Note: the PDK is modified. The flow below ran on ASAP7 with modified .lib files, in which the cells' delays, pin capacitances and power were randomly rescaled. The results are therefore not those of the original ASAP7. The other PDK files (.lef, .gds, wire RC) are unchanged.

**src/rtl/pipe_pkg.sv**
```systemverilog
// Shared definitions for the MEM/WB elastic stage: FSM encoding, default widths
// and the packed entry layout {pc, instr, wd, we, waddr} (MSB to LSB).
package pipe_pkg;

  typedef enum logic [1:0] {
    ST_EMPTY = 2'd0,
    ST_ONE   = 2'd1,
    ST_TWO   = 2'd2
  } state_e;

  localparam int DATA_W  = 32;
  localparam int ADDR_W  = 5;
  localparam int PC_W    = 32;
  localparam int INSTR_W = 32;

  function automatic int entry_w(input int data_w, input int addr_w);
    return PC_W + INSTR_W + data_w + 1 + addr_w;
  endfunction

endpackage

```
**src/rtl/pipe_slot.sv**
```systemverilog
// One pipeline entry: valid bit plus packed payload, with load and clear.
// Clear wins over load so a flush can never be undone by a same-cycle capture.
module pipe_slot #(
  parameter int W = 8
) (
  input  logic         clk,
  input  logic         rst_n_i,
  input  logic         clr_i,
  input  logic         load_i,
  input  logic [W-1:0] d_i,
  output logic         valid_o,
  output logic [W-1:0] q_o
);

  logic         valid_q;
  logic [W-1:0] data_q;

  always_ff @(posedge clk) begin
    if (!rst_n_i) begin
      valid_q <= 1'b0;
      data_q  <= '0;
    end else if (clr_i) begin
      valid_q <= 1'b0;
    end else if (load_i) begin
      valid_q <= 1'b1;
      data_q  <= d_i;
    end
  end

  assign valid_o = valid_q;
  assign q_o     = data_q;

endmodule

```
**src/rtl/mem_wb_elastic.sv**
```systemverilog
// MEM/WB stage with a two-entry skid buffer, flush, retire counter and a
// qualified forwarding write-enable for the hazard unit and register file.
//
// state    | meaning
// ST_EMPTY | no entry held
// ST_ONE   | main slot valid, skid empty
// ST_TWO   | main and skid valid, upstream stalled
module mem_wb_elastic
  import pipe_pkg::*;
#(
  parameter int DATA_W = 32,
  parameter int ADDR_W = 5,
  parameter int CNT_W  = 32
) (
  input  logic              clk,
  input  logic              reset,
  input  logic              flush,
  input  logic              in_valid,
  output logic              in_ready,
  input  logic [31:0]       in_pc,
  input  logic [31:0]       in_instr,
  input  logic [DATA_W-1:0] in_wd,
  input  logic              in_we,
  input  logic [ADDR_W-1:0] in_waddr,
  output logic              out_valid,
  input  logic              out_ready,
  output logic [31:0]       out_pc,
  output logic [31:0]       out_instr,
  output logic [DATA_W-1:0] out_wd,
  output logic              out_we,
  output logic [ADDR_W-1:0] out_waddr,
  output logic              fwd_we,
  output logic [CNT_W-1:0]  retire_cnt
);

  localparam int EW = entry_w(DATA_W, ADDR_W);

  state_e            state_q;
  logic              in_ready_q;
  logic [CNT_W-1:0]  cnt_q;
  logic              main_valid, skid_valid;
  logic [EW-1:0]     main_q, skid_q, main_d, in_entry;
  logic              in_fire, out_fire;
  logic              main_load, main_clr, skid_load, skid_clr;

  assign in_entry = {in_pc, in_instr, in_wd, in_we, in_waddr};
  assign in_fire  = in_valid & in_ready_q;
  assign out_fire = main_valid & out_ready;

  always_comb begin
    main_load = 1'b0;
    main_clr  = 1'b0;
    skid_load = 1'b0;
    skid_clr  = 1'b0;
    main_d    = in_entry;
    case (state_q)
      ST_EMPTY: main_load = in_fire;
      ST_ONE: begin
        if (in_fire && out_fire)  main_load = 1'b1;
        else if (in_fire)         skid_load = 1'b1;
        else if (out_fire)        main_clr  = 1'b1;
      end
      ST_TWO: begin
        if (out_fire && skid_valid) begin
          main_load = 1'b1;
          main_d    = skid_q;
          skid_clr  = 1'b1;
        end
      end
      default: begin
        main_clr = 1'b1;
        skid_clr = 1'b1;
      end
    endcase
    if (flush) begin
      main_clr = 1'b1;
      skid_clr = 1'b1;
    end
  end

  always_ff @(posedge clk) begin
    if (!reset) begin
      state_q    <= ST_EMPTY;
      in_ready_q <= 1'b1;
      cnt_q      <= '0;
    end else begin
      if (out_fire && !flush) cnt_q <= cnt_q + 1'b1;
      if (flush) begin
        state_q    <= ST_EMPTY;
        in_ready_q <= 1'b1;
      end else begin
        case (state_q)
          ST_EMPTY: if (in_fire) state_q <= ST_ONE;
          ST_ONE: begin
            if (in_fire && !out_fire) begin
              state_q    <= ST_TWO;
              in_ready_q <= 1'b0;
            end else if (!in_fire && out_fire) begin
              state_q <= ST_EMPTY;
            end
          end
          ST_TWO: begin
            if (out_fire) begin
              state_q    <= ST_ONE;
              in_ready_q <= 1'b1;
            end
          end
          default: begin
            state_q    <= ST_EMPTY;
            in_ready_q <= 1'b1;
          end
        endcase
      end
    end
  end

  pipe_slot #(.W(EW)) u_main (
    .clk     (clk),
    .rst_n_i (reset),
    .clr_i   (main_clr),
    .load_i  (main_load),
    .d_i     (main_d),
    .valid_o (main_valid),
    .q_o     (main_q)
  );

  pipe_slot #(.W(EW)) u_skid (
    .clk     (clk),
    .rst_n_i (reset),
    .clr_i   (skid_clr),
    .load_i  (skid_load),
    .d_i     (in_entry),
    .valid_o (skid_valid),
    .q_o     (skid_q)
  );

  assign {out_pc, out_instr, out_wd, out_we, out_waddr} = main_q;
  assign out_valid  = main_valid;
  assign in_ready   = in_ready_q;
  assign fwd_we     = main_valid & out_we & (|out_waddr);
  assign retire_cnt = cnt_q;

endmodule

```
**config.mk**
```make
export PLATFORM = asap7
export DESIGN_NAME = mem_wb_elastic
export DESIGN_NICKNAME = d
export VERILOG_FILES = /design/src/rtl/pipe_pkg.sv /design/src/rtl/pipe_slot.sv /design/src/rtl/mem_wb_elastic.sv
export SDC_FILE = /design/constraint.sdc
export NUM_CORES = 1
export LEC_CHECK = 0
export BC_NLDM_LIB_FILES = /design/modified/asap7sc7p5t_AO_RVT_FF_nldm_211120.lib /design/modified/asap7sc7p5t_INVBUF_RVT_FF_nldm_220122.lib /design/modified/asap7sc7p5t_OA_RVT_FF_nldm_211120.lib /design/modified/asap7sc7p5t_SIMPLE_RVT_FF_nldm_211120.lib /design/modified/asap7sc7p5t_SEQ_RVT_FF_nldm_220123.lib
export BUFFER_PORTS_ARGS = -buffer_cell BUFx3_ASAP7_75t_R
export CAP_MARGIN = 15
export CELL_PAD_IN_SITES_DETAIL_PLACEMENT = 1
export CELL_PAD_IN_SITES_GLOBAL_PLACEMENT = 2
export CORE_MARGIN = 2
export CORE_UTILIZATION = 37
export CORNER = BC
export CTS_BUF_LIST = BUFx8_ASAP7_75t_R
export DETAILED_ROUTE_END_ITERATION = 16
export GPL_ROUTABILITY_DRIVEN = 1
export GPL_TIMING_DRIVEN = 0
export PLACE_DENSITY = 0.92
export REMOVE_ABC_BUFFERS = 1
export SLEW_MARGIN = 25
export SYNTH_ARGS = -nofsm -noshare
export SYNTH_HDL_FRONTEND = slang
export SYNTH_HIERARCHICAL = 1
export SYNTH_MINIMUM_KEEP_SIZE = 0
export SYNTH_SLANG_ARGS = --single-unit
```
**constraint.sdc**
```tcl
# times in ps, capacitances in fF
create_clock -name clk -period 390 [get_ports clk]
set_input_delay 19.5 -clock clk [delete_from_list [all_inputs] [get_ports clk]]
set_output_delay 19.5 -clock clk [all_outputs]
set_load 5 [all_outputs]
```
**asap7_excerpts/config.mk**
```make
# Excerpt of asap7/config.mk
# The design's config.mk overrides what is set with ?=.
export DONT_USE_CELLS          = *x1p*_ASAP7* *xp*_ASAP7*
export DONT_USE_CELLS          += SDF* ICG*
export IO_PLACER_H             ?= M4
export IO_PLACER_V             ?= M5
export PLACE_DENSITY ?= 0.60
export MIN_ROUTING_LAYER       ?= M2
export MIN_CLK_ROUTING_LAYER   ?= M4
export MAX_ROUTING_LAYER       ?= M7
```
**asap7_excerpts/tech.lef**
```lef
# Excerpt of asap7/lef/asap7_tech_1x_201209.lef
LAYER M2
  TYPE ROUTING ;
  DIRECTION HORIZONTAL ;
  WIDTH 0.018 ;
  PITCH 0.045 0.036 ;
END M2
LAYER M3
  TYPE ROUTING ;
  DIRECTION VERTICAL ;
  PITCH 0.036 ;
  WIDTH 0.018 ;
END M3
LAYER M4
  TYPE ROUTING ;
  DIRECTION HORIZONTAL ;
  PITCH 0.048 ;
  WIDTH 0.024 ;
END M4
LAYER M5
  TYPE ROUTING ;
  DIRECTION VERTICAL ;
  PITCH 0.048 ;
  WIDTH 0.024 ;
END M5
LAYER M6
  TYPE ROUTING ;
  DIRECTION HORIZONTAL ;
  PITCH 0.064 ;
  WIDTH 0.032 ;
END M6
LAYER M7
  TYPE ROUTING ;
  DIRECTION VERTICAL ;
  PITCH 0.064 ;
  WIDTH 0.032 ;
  TYPE ROUTING ;
  DIRECTION VERTICAL ;
END M7
# Excerpt of asap7/lef/asap7sc7p5t_28_R_1x_220121a.lef
SITE asap7sc7p5t
  CLASS CORE ;
  SIZE 0.054 BY 0.270 ;
END asap7sc7p5t
```
**asap7_excerpts/setRC.tcl**
```tcl
# Excerpt of asap7/setRC.tcl
# kohm/um and fF/um, for estimates until the routed wires are extracted.
set_layer_rc -layer M2 -resistance 4.62311E-02 -capacitance 1.84542E-01
set_layer_rc -layer M3 -resistance 3.63251E-02 -capacitance 1.53955E-01
set_layer_rc -layer M4 -resistance 2.03083E-02 -capacitance 1.89434E-01
set_layer_rc -layer M5 -resistance 1.93005E-02 -capacitance 1.71593E-01
set_layer_rc -layer M6 -resistance 1.18619E-02 -capacitance 1.76146E-01
set_layer_rc -layer M7 -resistance 1.25311E-02 -capacitance 1.47030E-01
set_wire_rc -signal -resistance 3.23151E-02 -capacitance 1.73323E-01
set_wire_rc -clock -resistance 5.13971E-02 -capacitance 1.44549E-01
```
**asap7_excerpts/modified/cells.lib**
```liberty
/* modified .lib: these are not the original PDK's values */
/* Excerpt of the modified library that the flow read. Cells: for some kinds of gate, the type with
   the most instances after synthesis of run 1. It also covers part of the worst setup path after
   layout of run 1. Delay tables are given for some arcs of that path, cut to the rows and columns
   near its slews and loads. Of an arc's conditions, only those that set its delay on the path are
   kept. Further tables are examples, with their first few index points only. Units and nominal
   conditions, the same in each file, are given once. Other cells, attributes and tables are
   omitted. */
/* /design/modified/asap7sc7p5t_AO_RVT_FF_nldm_211120.lib (modified) */
library (asap7sc7p5t_AO_RVT_FF_nldm_211120) {
  delay_model : table_lookup;
  capacitive_load_unit (1,ff);
  leakage_power_unit : "1pW";
  time_unit : "1ps";
  voltage_unit : "1V";
  nom_voltage : 0.77;
  lu_table_template (delay_template_7x7_x1) {
    variable_1 : input_net_transition;
    variable_2 : total_output_net_capacitance;
  }
  cell (AO21x1_ASAP7_75t_R) {
    area : 0.08748;
    leakage_power () {
      value : 176.332;
    }
    pin (Y) {
      direction : output;
      function : "(A1 * A2) + (B)";
    }
    pin (A1) {
      direction : input;
      capacitance : 0.558007;
    }
    pin (A2) {
      direction : input;
      capacitance : 0.570756;
    }
    pin (B) {
      direction : input;
      capacitance : 0.571017;
    }
  }
  cell (AO21x2_ASAP7_75t_R) {
    area : 0.10206;
    pin (Y) {
      direction : output;
      function : "(A1 * A2) + (B)";
      timing () {
        related_pin : "B";
        timing_sense : positive_unate;
        timing_type : combinational;
        when : "(!A1 * A2)";
        cell_rise (delay_template_7x7_x1) {
          index_1 ("20, 40");
          index_2 ("5.76, 11.52, 23.04");
          values ( \
            "29.0386, 39.0969, 58.9528", \
            "33.7438, 43.8454, 63.7494" \
          );
        }
      }
    }
    pin (A1) {
      direction : input;
      capacitance : 0.557672;
    }
    pin (A2) {
      direction : input;
      capacitance : 0.572002;
    }
    pin (B) {
      direction : input;
      capacitance : 0.57223;
    }
  }
}
/* /design/modified/asap7sc7p5t_INVBUF_RVT_FF_nldm_220122.lib (modified) */
library (asap7sc7p5t_INVBUF_RVT_FF_nldm_211120) {
  lu_table_template (delay_template_7x7_x1) {
    variable_1 : input_net_transition;
    variable_2 : total_output_net_capacitance;
  }
  cell (BUFx16f_ASAP7_75t_R) {
    area : 0.32076;
    pin (Y) {
      direction : output;
      function : "A";
      timing () {
        related_pin : "A";
        timing_sense : positive_unate;
        timing_type : combinational;
        cell_rise (delay_template_7x7_x1) {
          index_1 ("10, 20, 40, 80, 160");
          index_2 ("23.04, 46.08");
          values ( \
            "26.6107, 33.3885", \
            "30.5629, 37.2951", \
            "36.3247, 43.197", \
            "43.9303, 50.8886", \
            "53.5233, 60.8767" \
          );
        }
      }
    }
    pin (A) {
      direction : input;
      capacitance : 2.98712;
    }
  }
  cell (BUFx2_ASAP7_75t_R) {
    area : 0.0729;
    leakage_power () {
      value : 112.202;
    }
    pin (Y) {
      direction : output;
      function : "A";
    }
    pin (A) {
      direction : input;
      capacitance : 0.663598;
    }
  }
  cell (INVx1_ASAP7_75t_R) {
    area : 0.04374;
    leakage_power () {
      value : 39.1394;
    }
    pin (Y) {
      direction : output;
      function : "!A";
      timing () {
        related_pin : "A";
        timing_sense : negative_unate;
        timing_type : combinational;
        cell_rise (delay_template_7x7_x1) {
          index_1 ("10, 20, 40");
          index_2 ("0.72, 1.44");
          values ( \
            "9.85347, 13.0709", \
            "12.9426, 17.2164", \
            "17.2581, 22.9254" \
          );
        }
      }
    }
    pin (A) {
      direction : input;
      capacitance : 0.711065;
    }
  }
}
/* /design/modified/asap7sc7p5t_OA_RVT_FF_nldm_211120.lib (modified) */
library (asap7sc7p5t_OA_RVT_FF_nldm_211120) {
  lu_table_template (delay_template_7x7_x1) {
    variable_1 : input_net_transition;
    variable_2 : total_output_net_capacitance;
  }
  power_lut_template (power_template_7x7_x1) {
    variable_1 : input_transition_time;
    variable_2 : total_output_net_capacitance;
  }
  cell (OA211x2_ASAP7_75t_R) {
    area : 0.11664;
    leakage_power () {
      value : 139.535;
    }
    pin (Y) {
      direction : output;
      function : "(A1 * B * C) + (A2 * B * C)";
      timing () {
        related_pin : "A2";
        timing_sense : positive_unate;
        timing_type : combinational;
        cell_rise (delay_template_7x7_x1) {
          index_1 ("40, 80, 160");
          index_2 ("1.44, 2.88");
          values ( \
            "27.6541, 30.6255", \
            "33.2743, 36.2826", \
            "40.2427, 43.3957" \
          );
        }
      }
      internal_power () {
        related_pin : "C";
        when : "(!A1 * A2 * B)";
        rise_power (power_template_7x7_x1) {
          index_1 ("5, 10");
          index_2 ("1.44, 2.88");
          values ( \
            "0.282989, 0.290387", \
            "0.280365, 0.287512" \
          );
        }
      }
    }
    pin (A1) {
      direction : input;
      capacitance : 0.476226;
    }
    pin (A2) {
      direction : input;
      capacitance : 0.501969;
    }
    pin (B) {
      direction : input;
      capacitance : 0.384575;
    }
    pin (C) {
      direction : input;
      capacitance : 0.39359;
    }
  }
}
/* /design/modified/asap7sc7p5t_SIMPLE_RVT_FF_nldm_211120.lib (modified) */
library (asap7sc7p5t_SIMPLE_RVT_FF_nldm_250407) {
  lu_table_template (delay_template_7x7) {
    variable_1 : input_net_transition;
    variable_2 : total_output_net_capacitance;
  }
  power_lut_template (power_template_7x7) {
    variable_1 : input_transition_time;
    variable_2 : total_output_net_capacitance;
  }
  cell (AND2x2_ASAP7_75t_R) {
    area : 0.08748;
    cell_leakage_power : 179.123;
    leakage_power () {
      value : 179.123;
    }
    pin (Y) {
      direction : output;
      function : "(A * B)";
    }
    pin (A) {
      direction : input;
      capacitance : 0.644701;
    }
    pin (B) {
      direction : input;
      capacitance : 0.657793;
    }
  }
  cell (AND4x2_ASAP7_75t_R) {
    area : 0.11664;
    pin (Y) {
      direction : output;
      function : "(A * B * C * D)";
      timing () {
        related_pin : "D";
        timing_sense : positive_unate;
        timing_type : combinational;
        cell_rise (delay_template_7x7) {
          index_1 ("10, 20");
          index_2 ("2.88, 5.76");
          values ( \
            "27.7732, 32.6725", \
            "28.7334, 33.631" \
          );
        }
      }
    }
    pin (A) {
      direction : input;
      capacitance : 0.748807;
    }
    pin (B) {
      direction : input;
      capacitance : 0.699552;
    }
    pin (C) {
      direction : input;
      capacitance : 0.696958;
    }
    pin (D) {
      direction : input;
      capacitance : 0.717172;
    }
  }
  cell (NAND2x1_ASAP7_75t_R) {
    area : 0.08748;
    cell_leakage_power : 164.301;
    leakage_power () {
      value : 164.301;
    }
    pin (Y) {
      direction : output;
      function : "(!A) + (!B)";
      timing () {
        related_pin : "A";
        timing_sense : negative_unate;
        timing_type : combinational;
        cell_rise (delay_template_7x7) {
          index_1 ("5, 10, 20");
          index_2 ("0.72, 1.44");
          values ( \
            "12.4079, 15.6115", \
            "15.0304, 18.2531", \
            "19.6709, 23.5054" \
          );
        }
      }
    }
    pin (A) {
      direction : input;
      capacitance : 1.04661;
    }
    pin (B) {
      direction : input;
      capacitance : 1.04813;
    }
  }
  cell (OR3x1_ASAP7_75t_R) {
    area : 0.08748;
    cell_leakage_power : 85.1838;
    leakage_power () {
      value : 85.1838;
    }
    pin (Y) {
      direction : output;
      function : "(A) + (B) + (C)";
      timing () {
        related_pin : "A";
        timing_sense : positive_unate;
        timing_type : combinational;
        cell_rise (delay_template_7x7) {
          index_1 ("5, 10");
          index_2 ("0.72, 1.44, 2.88");
          values ( \
            "10.385, 12.5487, 16.6044", \
            "11.8479, 14.0144, 18.0779" \
          );
        }
      }
      internal_power () {
        related_pin : "C";
        rise_power (power_template_7x7) {
          index_1 ("5, 10");
          index_2 ("0.72, 1.44");
          values ( \
            "0.268416, 0.2772", \
            "0.261734, 0.268719" \
          );
        }
      }
    }
    pin (A) {
      direction : input;
      capacitance : 0.797508;
    }
    pin (B) {
      direction : input;
      capacitance : 0.748088;
    }
    pin (C) {
      direction : input;
      capacitance : 0.788447;
    }
  }
  cell (XNOR2x2_ASAP7_75t_R) {
    area : 0.16038;
    cell_leakage_power : 185.238;
    leakage_power () {
      value : 185.238;
    }
    pin (Y) {
      direction : output;
      function : "(A * B) + (!A * !B)";
      timing () {
        related_pin : "A";
        timing_sense : non_unate;
        timing_type : combinational;
        cell_rise (delay_template_7x7) {
          index_1 ("5, 10");
          index_2 ("1.44, 2.88, 5.76");
          values ( \
            "19.4912, 21.6225, 25.4491", \
            "20.5773, 22.7137, 26.5364" \
          );
        }
      }
    }
    pin (A) {
      direction : input;
      capacitance : 1.0606;
    }
    pin (B) {
      direction : input;
      capacitance : 0.994053;
    }
  }
}
/* /design/modified/asap7sc7p5t_SEQ_RVT_FF_nldm_220123.lib (modified) */
library (asap7sc7p5t_SEQ_RVT_FF_nldm_220123) {
  lu_table_template (delay_template_7x7) {
    variable_1 : input_net_transition;
    variable_2 : total_output_net_capacitance;
  }
  power_lut_template (passive_power_template_7x1) {
    variable_1 : input_transition_time;
  }
  cell (DFFHQNx1_ASAP7_75t_R) {
    area : 0.2916;
    leakage_power () {
      value : 242.624;
    }
    pin (QN) {
      direction : output;
      function : "IQN";
    }
    pin (CLK) {
      direction : input;
      capacitance : 0.51679;
      internal_power () {
        when : "(!D * !QN)";
        fall_power (passive_power_template_7x1) {
          index_1 ("5, 10, 20");
          values ( \
            "0.459861, 0.456149, 0.452845" \
          );
        }
      }
    }
    pin (D) {
      direction : input;
      capacitance : 0.615136;
    }
    ff (IQN,IQNN) {
      clocked_on : "CLK";
      next_state : "!D";
    }
  }
  cell (DFFHQNx2_ASAP7_75t_R) {
    area : 0.30618;
    pin (QN) {
      direction : output;
      function : "IQN";
      timing () {
        related_pin : "CLK";
        timing_sense : non_unate;
        timing_type : rising_edge;
        cell_fall (delay_template_7x7) {
          index_1 ("10, 20");
          index_2 ("1.44, 2.88, 5.76");
          values ( \
            "46.8428, 51.4571, 58.8292", \
            "49.9324, 54.546, 61.9172" \
          );
        }
      }
    }
    pin (CLK) {
      direction : input;
      capacitance : 0.516739;
    }
    pin (D) {
      direction : input;
      capacitance : 0.615337;
    }
    ff (IQN,IQNN) {
      clocked_on : "CLK";
      next_state : "!D";
    }
  }
}
```
Results with the modified .lib:
# ---- Word level (Yosys, flattened, before mapping)
# Index checks and enable logic that the tools add are counted.
dict set report totals {
  regBits 241
  latchBits 0
  ram_bits 0
  mem_bits_ro 0
  in_bits 107
  out_inout_bits 137
  word_cells 64
  n_memories 0
}
dict set report op_classes {
  addsub 1
  n_mul 0
  div 0
  magnitude_cmp 0
  eq_ne 6
  n_shift 0
  muxes 23
  bitwise_logic 8
  reduce_logical 19
}
# operator count
set op_table {}
lappend op_table {{102-bit two-way mux} 2}
lappend op_table {{32-bit by 1-bit adder with 32-bit output, second input constant} 1}
lappend op_table {{1-bit two-way mux} 12}
lappend op_table {{2-bit OR reduction} 5}
lappend op_table {{2-bit two-way mux} 4}
lappend op_table {{2-bit inequality test, second input constant} 3}
lappend op_table {{1-bit one-hot mux with 3 select lines} 2}
lappend op_table {{2-bit one-hot mux with 3 select lines} 1}
lappend op_table {{3-bit AND reduction} 2}
lappend op_table {{1-bit logical AND} 5}
lappend op_table {{5-bit OR reduction} 1}
lappend op_table {{1-bit bitwise AND} 4}
lappend op_table {{1-bit NOT} 4}
lappend op_table {{1-bit one-hot mux with 2 select lines} 2}
lappend op_table {{2-bit AND reduction} 2}
lappend op_table {{1-bit logical NOT} 3}
lappend op_table {{3-bit inequality test, second input constant} 1}
lappend op_table {{2-bit by 1-bit equality test with 1-bit output, second input constant} 1}
lappend op_table {{2-bit equality test, second input constant} 1}
lappend op_table {{2-bit logical NOT} 1}

# ---- Logic depth before layout (Yosys ltp)
# Gate-level depths: netlist of run 1.
dict set report logic_depth {
  depth_word 8
  ltp_mapped 10
}

# ---- Cells and area by module
# The synthesis of run 1 kept the hierarchy.
# mod instances cells_per_inst area_each_um2 seq_area_each_um2
set modules_own_cells {}
lappend modules_own_cells {pipe_slot 2 459 60.857 30.035}
lappend modules_own_cells {mem_wb_elastic 1 453 47.458 10.206}

# ---- Least setup slack after synthesis of run 1
# No wires, ideal clock.
dict set report synth_timing {
  path_kind {reg2reg}
  start {register u_main.valid_q (netlist: u_main/valid_o)}
  end {register u_main.data_q[10] (netlist: u_main/q_o[10])}
  arrival_time_ps 314.4
  required_ps 372.7
  setup_slack_ps 58.3
  stages_incl_launch_ff 11
  path_buffers 3
  synth_period_minus_slack_ps 331.7
  cell_sequence {DFFHQNx1 > INVx1 > NAND2x2 > BUFx3 > OAI21x1 > AO21x1 > INVx1 > AND2x2 > BUFx3 > BUFx3 > OA211x2}
}
dict set report synth_between {
  elab_chain_cells 8
  elab_cells_between_ends 15
}
# item line
set synth_lines {}
lappend synth_lines {{from (decl)} pipe_slot.sv:15} ;# logic valid_q;
lappend synth_lines {{from (signal assigned)} pipe_slot.sv:20} ;# valid_q <= 1'b0;
lappend synth_lines {{from (signal assigned)} pipe_slot.sv:23} ;# valid_q <= 1'b0;
lappend synth_lines {{from (signal assigned)} pipe_slot.sv:25} ;# valid_q <= 1'b1;
lappend synth_lines {{1-bit bitwise AND *} mem_wb_elastic.sv:48} ;# assign out_fire = main_valid & out_ready;
lappend synth_lines {{1-bit two-way mux} mem_wb_elastic.sv:61} ;# else if (out_fire) main_clr = 1'b1;
lappend synth_lines {{1-bit two-way mux} mem_wb_elastic.sv:60} ;# else if (in_fire) skid_load = 1'b1;
lappend synth_lines {{1-bit two-way mux *} mem_wb_elastic.sv:59} ;# if (in_fire && out_fire) main_load = 1'b1;
lappend synth_lines {{1-bit one-hot mux with 2 select lines *} mem_wb_elastic.sv:56} ;# case (state_q)
lappend synth_lines {{1-bit two-way mux *} mem_wb_elastic.sv:75} ;# if (flush) begin
lappend synth_lines {{named net main_clr} mem_wb_elastic.sv:44} ;# logic main_load, main_clr, skid_load, skid_clr;
lappend synth_lines {{1-bit NOT (no line) *} -}
lappend synth_lines {{2-bit AND reduction (no line) *} -}
lappend synth_lines {{to (signal assigned)} pipe_slot.sv:26} ;# data_q <= d_i;
lappend synth_lines {{to (decl)} pipe_slot.sv:16} ;# logic [W-1:0] data_q;
# Mark *: on every way through the listed nets, which the timed path passes. The rest lies on a longest branch.
# A chain may end at the register's enable or synchronous reset.

# ---- Worst setup path in the final report of run 1
dict set report layout_timing {
  start {register state_q[1]}
  end {register u_main.data_q[50] (netlist: u_main/q_o[50])}
}
dict set report layout_between {
  elab_cells_between_ends 10
}
# item line
set layout_rtl {}
lappend layout_rtl {{from (decl)} mem_wb_elastic.sv:38} ;# state_e state_q;
lappend layout_rtl {{from (signal assigned)} mem_wb_elastic.sv:83} ;# state_q <= ST_EMPTY;
lappend layout_rtl {{from (signal assigned)} mem_wb_elastic.sv:89} ;# state_q <= ST_EMPTY;
lappend layout_rtl {{from (signal assigned)} mem_wb_elastic.sv:93} ;# ST_EMPTY: if (in_fire) state_q <= ST_ONE;
lappend layout_rtl {{2-bit equality test, or another cell as far along} mem_wb_elastic.sv:56}
lappend layout_rtl {{1-bit one-hot mux with 3 select lines *} mem_wb_elastic.sv:56}
lappend layout_rtl {{named net main_load} mem_wb_elastic.sv:44}
lappend layout_rtl {{2-bit AND reduction (no line) *} -}
# Marks and branches as above.

# ---- Use of the excerpt's cells after synthesis of run 1
# lib_cell count area_um2
set synth_cell_usage {}
lappend synth_cell_usage {INVx1 245 10.716}
lappend synth_cell_usage {DFFHQNx1 241 70.276}
lappend synth_cell_usage {OR3x1 225 19.683}
lappend synth_cell_usage {OA211x2 206 24.028}
lappend synth_cell_usage {AND2x2 121 10.585}
lappend synth_cell_usage {AO21x1 108 9.448}
lappend synth_cell_usage {BUFx2 65 4.738}
lappend synth_cell_usage {XNOR2x2 14 2.245}
lappend synth_cell_usage {NAND2x1 7 0.612}
lappend synth_cell_usage {{types not in the excerpt (20)} 139 16.840}
lappend synth_cell_usage {{all cells} 1371 169.172}

# ---- Cell delays on the worst setup path of the routed design of run 1
# Loads are pin plus wire capacitance. Wire resistance can move a delay away from a plain table lookup.
dict set report layout_path_start {
  path_kind {reg2reg}
  launch_clock_arrival_ps 94.8
}
# lib_cell pins edges wire_delay_in_ps in_slew_ps fanout output_load_fF cell_delay_ps t_out_ps
set layout_arcs {}
lappend layout_arcs {DFFHQNx2 {CLK to QN} {rise to fall} 0.0 18.2 7 5.60 60.7 155.6}
lappend layout_arcs {INVx1 {A to Y} {fall to rise} 0.3 32.5 2 1.31 19.8 175.7}
lappend layout_arcs {AND2x2 {A to Y} {rise to rise} 0.1 23.7 4 4.51 20.7 196.5}
lappend layout_arcs {AND4x2 {D to Y} {rise to rise} 0.3 17.1 2 4.02 30.2 227.0}
lappend layout_arcs {BUFx16f {A to Y} {rise to rise} 0.5 19.6 32 27.79 29.6 257.1}
lappend layout_arcs {AO21x2 {B to Y} {rise to rise} 1.2 26.5 6 16.27 48.0 306.3}
lappend layout_arcs {AND2x4 {A to Y} {rise to rise} 1.0 70.9 34 29.32 27.7 335.0}
lappend layout_arcs {BUFx16f {A to Y} {rise to rise} 2.9 49.9 36 29.38 34.3 372.2}
lappend layout_arcs {BUFx16f {A to Y} {rise to rise} 13.6 51.5 33 26.29 34.5 420.3}
lappend layout_arcs {OA211x2 {A2 to Y} {rise to rise} 14.3 51.4 1 1.19 28.7 463.3}
dict set report layout_path_end {
  arrival_time_ps 463.5
  required_ps 473.1
  setup_slack_ps 9.6
}

Results with the modified .lib:
==> flow_summary.yaml, run 1 <==
power_and_ir_drop:
  power.density_nw_per_um2: 8790
  power_mw: 1.94
  p_leak_nw: 229
  irDropWorstVdd_mv: 4.18
floorplan:
  rows: 78
  core-area_sq_um: 449
  die_area_sq_um: 644
  ios: 244
  start_util_pct: 37.7
  die_h_um: 25.4
  die_x_um: 25.4
synthesis:
  yosysSeqAreaShare_pct: 41.5
  synth_xor_area_share_pct: 1.43
  syn_avg_cell_area_sq_um: 0.123
  ys_types: 29
  synth_area_sq_um: 169
  ys_ff_latch: 241
  syn_inst: 1371
  synth_fa_ha_area_share_pct: 0
  synth-simple-area-share_pct: 22.2
  ys.warnings.count: 34
  synth_comb_area_leader: "simple AND/OR/NAND/NOR gates"
  synth_compound_area_share_pct: 21.0
clock_network:
  clk_root_buffer_cell: "BUFx8"
  cts_max_level: 1
  clock_latency_ps: 95
  cts_buffers: 27
  cts_tree: "done"
  clockBufferDepth: 3
  clk_pin_slew_worst_paths_ps: 18
  cts_sinks: 241
run:
  maxCapViolCount: 0
timing:
  slew_headroom_pct: 47.3
  worst_slew_pin_slew_ps: 169
  fin_worst_skew_ps: 6.91
  finalMaxSlewViolations: 0
  finalCritPeriodShare_pct: 97.5
  tns_ps: 0
  setup_slack_ps: 9.65
  setup_viol: 0
  holdWs_ps: 4.05
  fmaxAchievable_ghz: 2.63
  hold_viol: 0
  fin_crit_ps: 380
  rsz0062_at_grt: "no"
critical_path:
  cp.required_ps: 473
  path_max_fanout: 36
  critPathKind: "register to register"
  end_kind: "register"
  cp-start-kind: "register"
  arrival_ps: 463
  rr_worst_depth: 9
global_routing:
  first_global_vias: 13968
  grt_max_degree: 103
  grt.overflow.total: 0
  track_usage_pct: 9.39
  grt_pass1_wl_um: 7870
hold_path:
  hold_class: "primary input to register"
  min_path_cells: 5
route:
  drc: 0
  drt-pass1-iter-count: 4
  via_per_inst: 7.25
  first_iter_violations: 351
  vias: 14789
  wl_um: 5260
  antenna_left: 0
  post_drt_wl_per_cell_um: 2.58
cells_and_area:
  antennaDiodeCount: 0
  area_delta_synth_final_pct: 30.7
  finalNetCount: 1971
  drive_gt1_share_pct: 52.9
place:
  pre_cts_ws_ps: -56.4
  gp_congestion: 0.540
  dpl.hpwl_um: 3050
  port_buffers: 243
run_status:
  outcome: "finished clean"
[worst max-delay path, cell delays in order, from the launching register on]
cell and delay, ps:
DFFHQNx2 61, INVx1 20, AND2x2 21, AND4x2 30
BUFx16f 30, AO21x2 48, AND2x4 28, BUFx16f 34
BUFx16f 35, OA211x2 29
[registers in the layout (all words and copies together), names as in the netlist]
register,count
retire_cnt,32
in_ready,1
u_skid/q_o,102
u_main/q_o,102
u_skid/valid_o,1
u_main/valid_o,1
state_q,2
[synthesized netlist by cell type]
cell type	number	area [sq um]
INVx1	245	10.7
DFFHQNx1	241	70.3
OR3x1	225	19.7
OA211x2	206	24.0
AND2x2	121	10.6
AO21x1	108	9.45
BUFx2	65	4.74
BUFx3	33	2.89
AND3x1	20	1.75
BUFx12f	18	4.72
OR4x1	17	1.74
XNOR2x2	14	2.25
OAI21x1	12	1.40
OR5x1	9	1.05
NAND2x1	7	0.612
OR2x2	7	0.612
OA21x2	4	0.408
OR4x2	3	0.350
AND3x2	2	0.204
AND4x1	2	0.204
AO32x1	2	0.233
INVx4	2	0.175
OR3x4	2	0.262
BUFx6f	1	0.146
NAND2x2	1	0.146
NAND3x1	1	0.160
OR2x4	1	0.117
OR3x2	1	0.102
XNOR2x1	1	0.175
[area by class of cell]
class | count | area (sq um)
clock buffer | 41 | 7.17
clock inverter | 8 | 0.437
fill | 3101 | 228
inverter | 247 | 11.0
multi-input combinational | 767 | 75.9
sequential | 241 | 70.3
tap | 156 | 4.55
timing repair buffer | 578 | 51.6
timing repair inverter | 2 | 0.204
[where the power goes]
part	total, mW	internal, mW	switching (mW)
Clock	0.871	0.511	0.361
Sequential	0.632	0.619	0.0128
Combinational	0.439	0.225	0.214
Total	1.94	1.35	0.587
[logic make-up after synthesis]
group,Yosys count
xor+xnor,15
buf+inv,364
flops,241
compound gates,332
simple gates,419
[final timing paths]
kind	slack, ps	startpoint	endpoint
setup / recovery	10	state_q[1]$_SDFFE_PP0P_	u_main/q_o[50]$_SDFFE_PN0P_
hold / removal	4	in_pc[7]	u_skid/q_o[77]$_SDFFE_PN0P_
setup reg to reg	10	state_q[1]$_SDFFE_PP0P_	u_main/q_o[50]$_SDFFE_PN0P_
hold reg to reg	52	retire_cnt[30]$_SDFFE_PN0P_	retire_cnt[30]$_SDFFE_PN0P_
[placed cells by master (no fill, tap or decap), types with 4 or more instances in the layout]
cell / count
BUFx2: 308
INVx1: 247
BUFx3: 246
DFFHQNx1: 240
OR3x1: 225
OA211x2: 206
AND2x2: 119
AO21x1: 106
BUFx8: 41
AND3x1: 20
OR4x1: 16
XNOR2x2: 14
OAI21x1: 12
OR5x1: 9
BUFx16f: 8
NAND2x1: 7
OR2x2: 6
BUFx12f: 6
BUFx24: 6
INVx2: 5
OR4x2: 4
OA21x2: 4
[metal layers]
metal	wire length (um)	track usage, %	part of all wire (%)
M6	0	0	0
M3	2480	18.7	47
M4	650	4.51	12
M7	0	0	0
M2	1920	20.3	36
M5	213	2.28	4.0
[through the flow]
step,area [sq um],util (%),instances
after global routing,221,49.2,2040
after detailed placement,189,42.1,1674
final,221,49.2,2040
after global placement,182,40.6,1653
after floorplan,157,-,1254
after CTS,220,48.9,2032
[timing repair]
action / 4_1_cts / 5_1_grt
hold buffers: 305 / 3
pin swaps: 0 / 1
endpoints found under the hold margin: 239 / 3
cloned: 3 / 0
resized for setup: 13 / 0
setup buffers: 1 / 3
endpoints found under the setup margin: 203 / 67
Power figures use the tool's default switching activity.
==> run 2: changes to the inputs <==
Settings changed: REMOVE_ABC_BUFFERS 1 to default.
Results with the modified .lib:
==> flow_summary.yaml, run 2 (same netlist as run 1, synthesis figures left out) <==
run_status:
  outcome: "finished clean"
timing:
  tns_ps: 0
  finalCritPeriodShare_pct: 95.6
  fin_crit_ps: 373
  worst_slew_pin_slew_ps: 90.8
  setup_viol: 0
  hold_viol: 0
  setup_slack_ps: 17.2
  rsz0062_at_grt: "no"
  slew_headroom_pct: 71.6
  fmaxAchievable_ghz: 2.68
  fin_worst_skew_ps: 5.62
  finalMaxSlewViolations: 0
  holdWs_ps: 4.50
place:
  pre_cts_ws_ps: 20.8
  dpl.hpwl_um: 3530
  gp_congestion: 0.554
  place_inst: 1769
  port_buffers: 242
critical_path:
  worstSetupStartpoint: "u_main/valid_o$_SDFFE_PP0P_"
  end_kind: "register"
  critPathKind: "register to register"
  r2r_end: "u_main/q_o[18]$_SDFFE_PN0P_"
  crit_end: "u_main/q_o[18]$_SDFFE_PN0P_"
  arrival_ps: 455
  cp.required_ps: 473
  r2r_start: "u_main/valid_o$_SDFFE_PP0P_"
  rr_worst_depth: 10
  rrSetupSlack_ps: 17
  path_max_fanout: 10
  cp-start-kind: "register"
cells_and_area:
  area_delta_synth_final_pct: 31.8
  antennaDiodeCount: 0
  ff_latch_area_sq_um: 70.3
  drive_gt1_share_pct: 54.1
  n_fill_cell: 3202
  finalNetCount: 2056
  most-common-layout-cells: "BUFx2, BUFx3, INVx1"
  instances_no_fill: 2117
  multi_input_area_sq_um: 75.5
  layout_commonest_cell: "BUFx2"
route:
  post_drt_wl_per_cell_um: 2.39
  via_per_inst: 6.75
  vias: 14285
  antenna_left: 0
  first_iter_violations: 272
  drt-pass1-iter-count: 4
  drc: 0
  wl_um: 5060
power_and_ir_drop:
  power_frac_seq_pct: 35.4
  power_mw: 1.79
  irDropWorstVdd_mv: 3.72
  power.density_nw_per_um2: 8010
  p_leak_nw: 230
  p_int_mw: 1.22
  switching_power_mw: 0.565
  clkPwrFrac_pct: 39.5
  pwr-share-comb_pct: 25.1
  netSwitchingFraction_pct: 31.6
global_routing:
  track_usage_pct: 9.09
  grt_max_degree: 13
  grt_pass1_wl_um: 7630
  grt.overflow.total: 0
  first_global_vias: 14226
clock_network:
  cts_buffers: 27
  cts_max_level: 1
  clockBufferDepth: 3
  clk_root_buffer_cell: "BUFx8"
  cts_resized: 0
  cts_tree: "done"
  clk_pin_slew_worst_paths_ps: 18
  clock_latency_ps: 93
  cts_sinks: 241
floorplan:
  rows: 78
  core-area_sq_um: 449
  ios: 244
  die_x_um: 25.4
  start_util_pct: 37.7
  die_h_um: 25.4
  die_area_sq_um: 644
run:
  maxCapViolCount: 0
synthesis:
  syn-num-nets: 1478
hold_path:
  hold_class: "primary input to register"
  hp-start: "in_wd[5]"
-- run 2: changes by cell type in the layout (fill, tap and decap cells not counted), moves of 5 or more --
cell,before,now
BUFx12f,6,18
BUFx8,41,29
INVx1,247,255
BUFx3,246,275
BUFx24,6,0
BUFx16f,8,0
BUFx2,308,372
INVx2,5,0
-- run 2: per-stage QoR --
step	utilization, %	area (sq um)
2_1_floorplan	-	169
3_3_place_gp	43.4	195
3_5_place_dp	43.4	195
4_1_cts	49.6	223
5_1_grt	49.6	223
6_report	49.6	223
-- run 2: worst min path at each step --
stage / depth (start not counted) / end / slack, ps
after detailed placement: 2 / retire_cnt[30]$_SDFFE_PN0P_ / 51
after global placement: 2 / retire_cnt[30]$_SDFFE_PN0P_ / 51
after global routing: 5 / u_skid/q_o[30]$_SDFFE_PN0P_ / -0.3
final: 5 / u_skid/q_o[11]$_SDFFE_PN0P_ / 5
after floorplan: 2 / u_skid/q_o[96]$_SDFFE_PN0P_ / 33
after CTS: 5 / u_skid/q_o[5]$_SDFFE_PN0P_ / 0.005
-- run 2: power groups by stage --
| stage | registers [mW] | logic [mW] | clock network, mW |
|---|---|---|---|
| floorplan | 0.652 | 0.266 | 0 |
| global placement | 0.653 | 0.386 | 0 |
| detailed placement | 0.653 | 0.389 | 0 |
| CTS | 0.632 | 0.449 | 0.714 |
| global route | 0.633 | 0.466 | 0.745 |
| finish | 0.632 | 0.448 | 0.705 |
-- run 2: metal layers --
metal	vias to the layer above	wire length (um)	track usage, %
M7	-	0	0
M5	2	241	2.75
M4	195	437	3.04
M3	653	2460	19.0
M6	2	0	0
M2	7655	1920	19.4
M1	5778	-	-
-- run 2: what timing repair did --
item / CTS / global route
setup buffers: 0 / 0
hold buffers: 306 / 1
hold endpoints to repair: 241 / 1
-- run 2: layout make-up --
class                   instances  area share (%)
plain buffers                 117            5.60
clock buffers                  29            2.28
clock inverters                12           0.268
inverters                     247            4.89
multi-input cells             766            33.9
flip-flops and latches        241            31.5
well taps                     156            2.04
repair buffers                549            19.5
-- run 2: worst max-delay path, stage by stage, from the launching register on --
cell      delay, ps
DFFHQNx1         42
INVx1            40
NAND2x2          53
BUFx3            41
OAI21x1           8
AO21x1           31
INVx1            23
AND2x2           20
BUFx3            35
BUFx3            36
OA211x2          24
==> run 3: changes to the inputs <==
Settings changed: PLACE_DENSITY 0.92 to 0.91, SYNTH_HIERARCHICAL 1 to default, SYNTH_MINIMUM_KEEP_SIZE 0 to default.
Results with the modified .lib:
==> flow_summary.yaml, run 3 <==
run_status:
  outcome: "finished clean"
floorplan:
  die_x_um: 24.9
  ios: 244
  die_h_um: 24.9
  core-area_sq_um: 428
  die_area_sq_um: 622
  rows: 76
  start_util_pct: 37.9
synthesis:
  synth_fa_ha_area_share_pct: 0
  synth_comb_area_leader: "simple AND/OR/NAND/NOR gates"
  async_reset_ff_share_pct: 0
  yosysMostFrequentCell: "DFFHQNx1"
  syn_avg_cell_area_sq_um: 0.130
  ys.warnings.count: 1
  ys_ff_latch: 241
  yosysSeqAreaShare_pct: 43.3
  synth-simple-area-share_pct: 23.1
  synth_flop_cell: "DFFHQNx1"
  yosysTopAreaCell: "DFFHQNx1"
  ys_types: 26
  synth_xor_area_share_pct: 1.58
  syn-num-nets: 1351
  synth_area_sq_um: 162
  syn_inst: 1244
  ys_top_cells_by_count: "DFFHQNx1, NAND2x1, OA211x2, INVx1, OA21x2"
  synth.area.top_cells: "DFFHQNx1, OA211x2, NAND2x1"
  synth_compound_area_share_pct: 22.6
  yosysTopAreaCellShare_pct: 43.3
critical_path:
  rrSetupSlack_ps: 85
  cp-start-kind: "register"
  end_kind: "register"
  rr_worst_depth: 9
  arrival_ps: 390
  cp.required_ps: 474
  critPathKind: "register to register"
  r2r_start: "u_main.valid_o$_SDFFE_PP0P_"
  path_max_fanout: 10
  r2r_end: "u_skid.q_o[39]$_SDFFE_PN0P_"
cells_and_area:
  most-common-layout-cells: "BUFx2, BUFx3, DFFHQNx1"
  instances_no_fill: 2106
  n_fill_cell: 3064
  area_delta_synth_final_pct: 39.1
  finalNetCount: 2044
  antennaDiodeCount: 0
  drive_gt1_share_pct: 59.4
  layout_commonest_cell: "BUFx2"
clock_network:
  cts_sinks: 241
  clk_pin_slew_worst_paths_ps: 17
  clockBufferDepth: 3
  cts_max_level: 1
  cts_buffers: 27
  cts_resized: 0
  clock_latency_ps: 97
  clk_root_buffer_cell: "BUFx8"
  cts_tree: "done"
  cts_setup_buffers: 0
place:
  port_buffers: 242
  dpl.hpwl_um: 3270
  place_inst: 1638
  gp_congestion: 0.548
timing:
  finalMaxSlewViolations: 0
  hold_viol: 0
  fin_crit_ps: 305
  finalCritPeriodShare_pct: 78.3
  fin_worst_skew_ps: 8.00
  setup_viol: 0
  fmaxAchievable_ghz: 3.28
  slew_headroom_pct: 78.6
  rsz0062_at_grt: "no"
  worst_slew_pin_slew_ps: 68.6
  tns_ps: 0
global_routing:
  first_global_vias: 13451
  grt_max_degree: 15
  grt.overflow.total: 0
  grt_pass1_wl_um: 7310
  track_usage_pct: 9.03
hold_path:
  hp-start: "reset"
  min_path_cells: 3
  hold_class: "primary input to register"
  holdPathEnd: "retire_cnt[19]$_SDFFE_PN0P_"
power_and_ir_drop:
  irDropWorstVdd_mv: 3.36
  power.density_nw_per_um2: 8060
  p_leak_nw: 236
route:
  drt-pass1-iter-count: 4
  drc: 0
  vias: 14317
  post_drt_wl_per_cell_um: 2.49
  first_iter_violations: 284
  wl_um: 5240
  via_per_inst: 6.80
  antenna_left: 0
run:
  maxCapViolCount: 0
-- run 3: cell count changes after synthesis, sizes merged, moves of 100 or more --
cell   change
OR3      -202
NOR2     +102
OA21     +100
AO21     -101
AND2     -101
NAND2    +204
INV      -105
-- run 3: final cells by class --
| class | instances | area (sq um) | area share, % |
|---|---|---|---|
| tap | 152 | 4.43 | 1.96 |
| clock inverter | 10 | 0.802 | 0.355 |
| sequential | 241 | 70.3 | 31.1 |
| timing repair buffer | 664 | 51.9 | 23.0 |
| inverter | 142 | 6.28 | 2.78 |
| buffer | 98 | 9.08 | 4.02 |
| multi-input combinational | 763 | 76.6 | 33.9 |
| clock buffer | 36 | 6.30 | 2.79 |
-- run 3: timing repair --
item / in CTS / in global routing
hold buffers: 338 / 84
hold endpoints to repair: 217 / 148
endpoints found under the setup margin: 0 / 0
-- run 3: cell families after synthesis --
| kind of cell | count (synthesis) |
|---|---|
| simple gates | 418 |
| compound gates | 329 |
| flops | 241 |
| buf+inv | 240 |
| xor+xnor | 16 |
-- run 3: routing by layer --
| metal | track usage [%] | vias up | wire (um) |
|---|---|---|---|
| M5 | 2.34 | 0 | 199 |
| M7 | 0 | - | 0 |
| M2 | 20.1 | 7840 | 1950 |
| M1 | - | 5550 | - |
| M6 | 0 | 0 | 0 |
| M3 | 18.4 | 750 | 2610 |
| M4 | 3.00 | 177 | 485 |
-- run 3: how the worst max path moves through the flow --
stage               cells past startpoint                   startpoint                          end  slack, ps
floorplan                               8  u_main.valid_o$_SDFFE_PP0P_  u_skid.q_o[33]$_SDFFE_PN0P_        128
global placement                        8  u_main.valid_o$_SDFFE_PP0P_  u_skid.q_o[78]$_SDFFE_PN0P_        105
global route                            9  u_main.valid_o$_SDFFE_PP0P_  u_skid.q_o[78]$_SDFFE_PN0P_         74
CTS                                     9  u_main.valid_o$_SDFFE_PP0P_  u_skid.q_o[75]$_SDFFE_PN0P_         89
finish                                  9  u_main.valid_o$_SDFFE_PP0P_  u_skid.q_o[39]$_SDFFE_PN0P_         85
detailed placement                      7      state_q[1]$_SDFFE_PP0P_  u_main.q_o[33]$_SDFFE_PN0P_        102
-- run 3: power breakdown --
group / internal, mW / total, mW / switching (mW) / leakage (nW)
Sequential: 0.612 / 0.640 / 0.0281 / 63.7
Clock: 0.453 / 0.814 / 0.361 / 7.47
Combinational: 0.206 / 0.366 / 0.160 / 164
-- run 3: metrics by stage --
stage	setup WS [ps]	hold WS [ps]	total power, mW	cell area, sq um	util (%)
6_report	84.7	6.92	1.82	226	52.8
5_1_grt	74.4	5.62	1.87	226	52.8
4_1_cts	88.7	-41.0	1.80	220	51.3
3_5_place_dp	102	45.6	0.934	188	43.9
3_3_place_gp	105	45.3	0.932	188	43.9
2_1_floorplan	128	29.9	0.838	162	-
-- run 3: worst max-delay path: stages (launching register included) --
cell and delay, ps:
DFFHQNx1 60, INVx4 20, AND2x2 21, OR5x1 34
BUFx3 28, BUFx6f 31, BUFx6f 32, NAND2x1 16
OA211x2 23, BUFx2 20
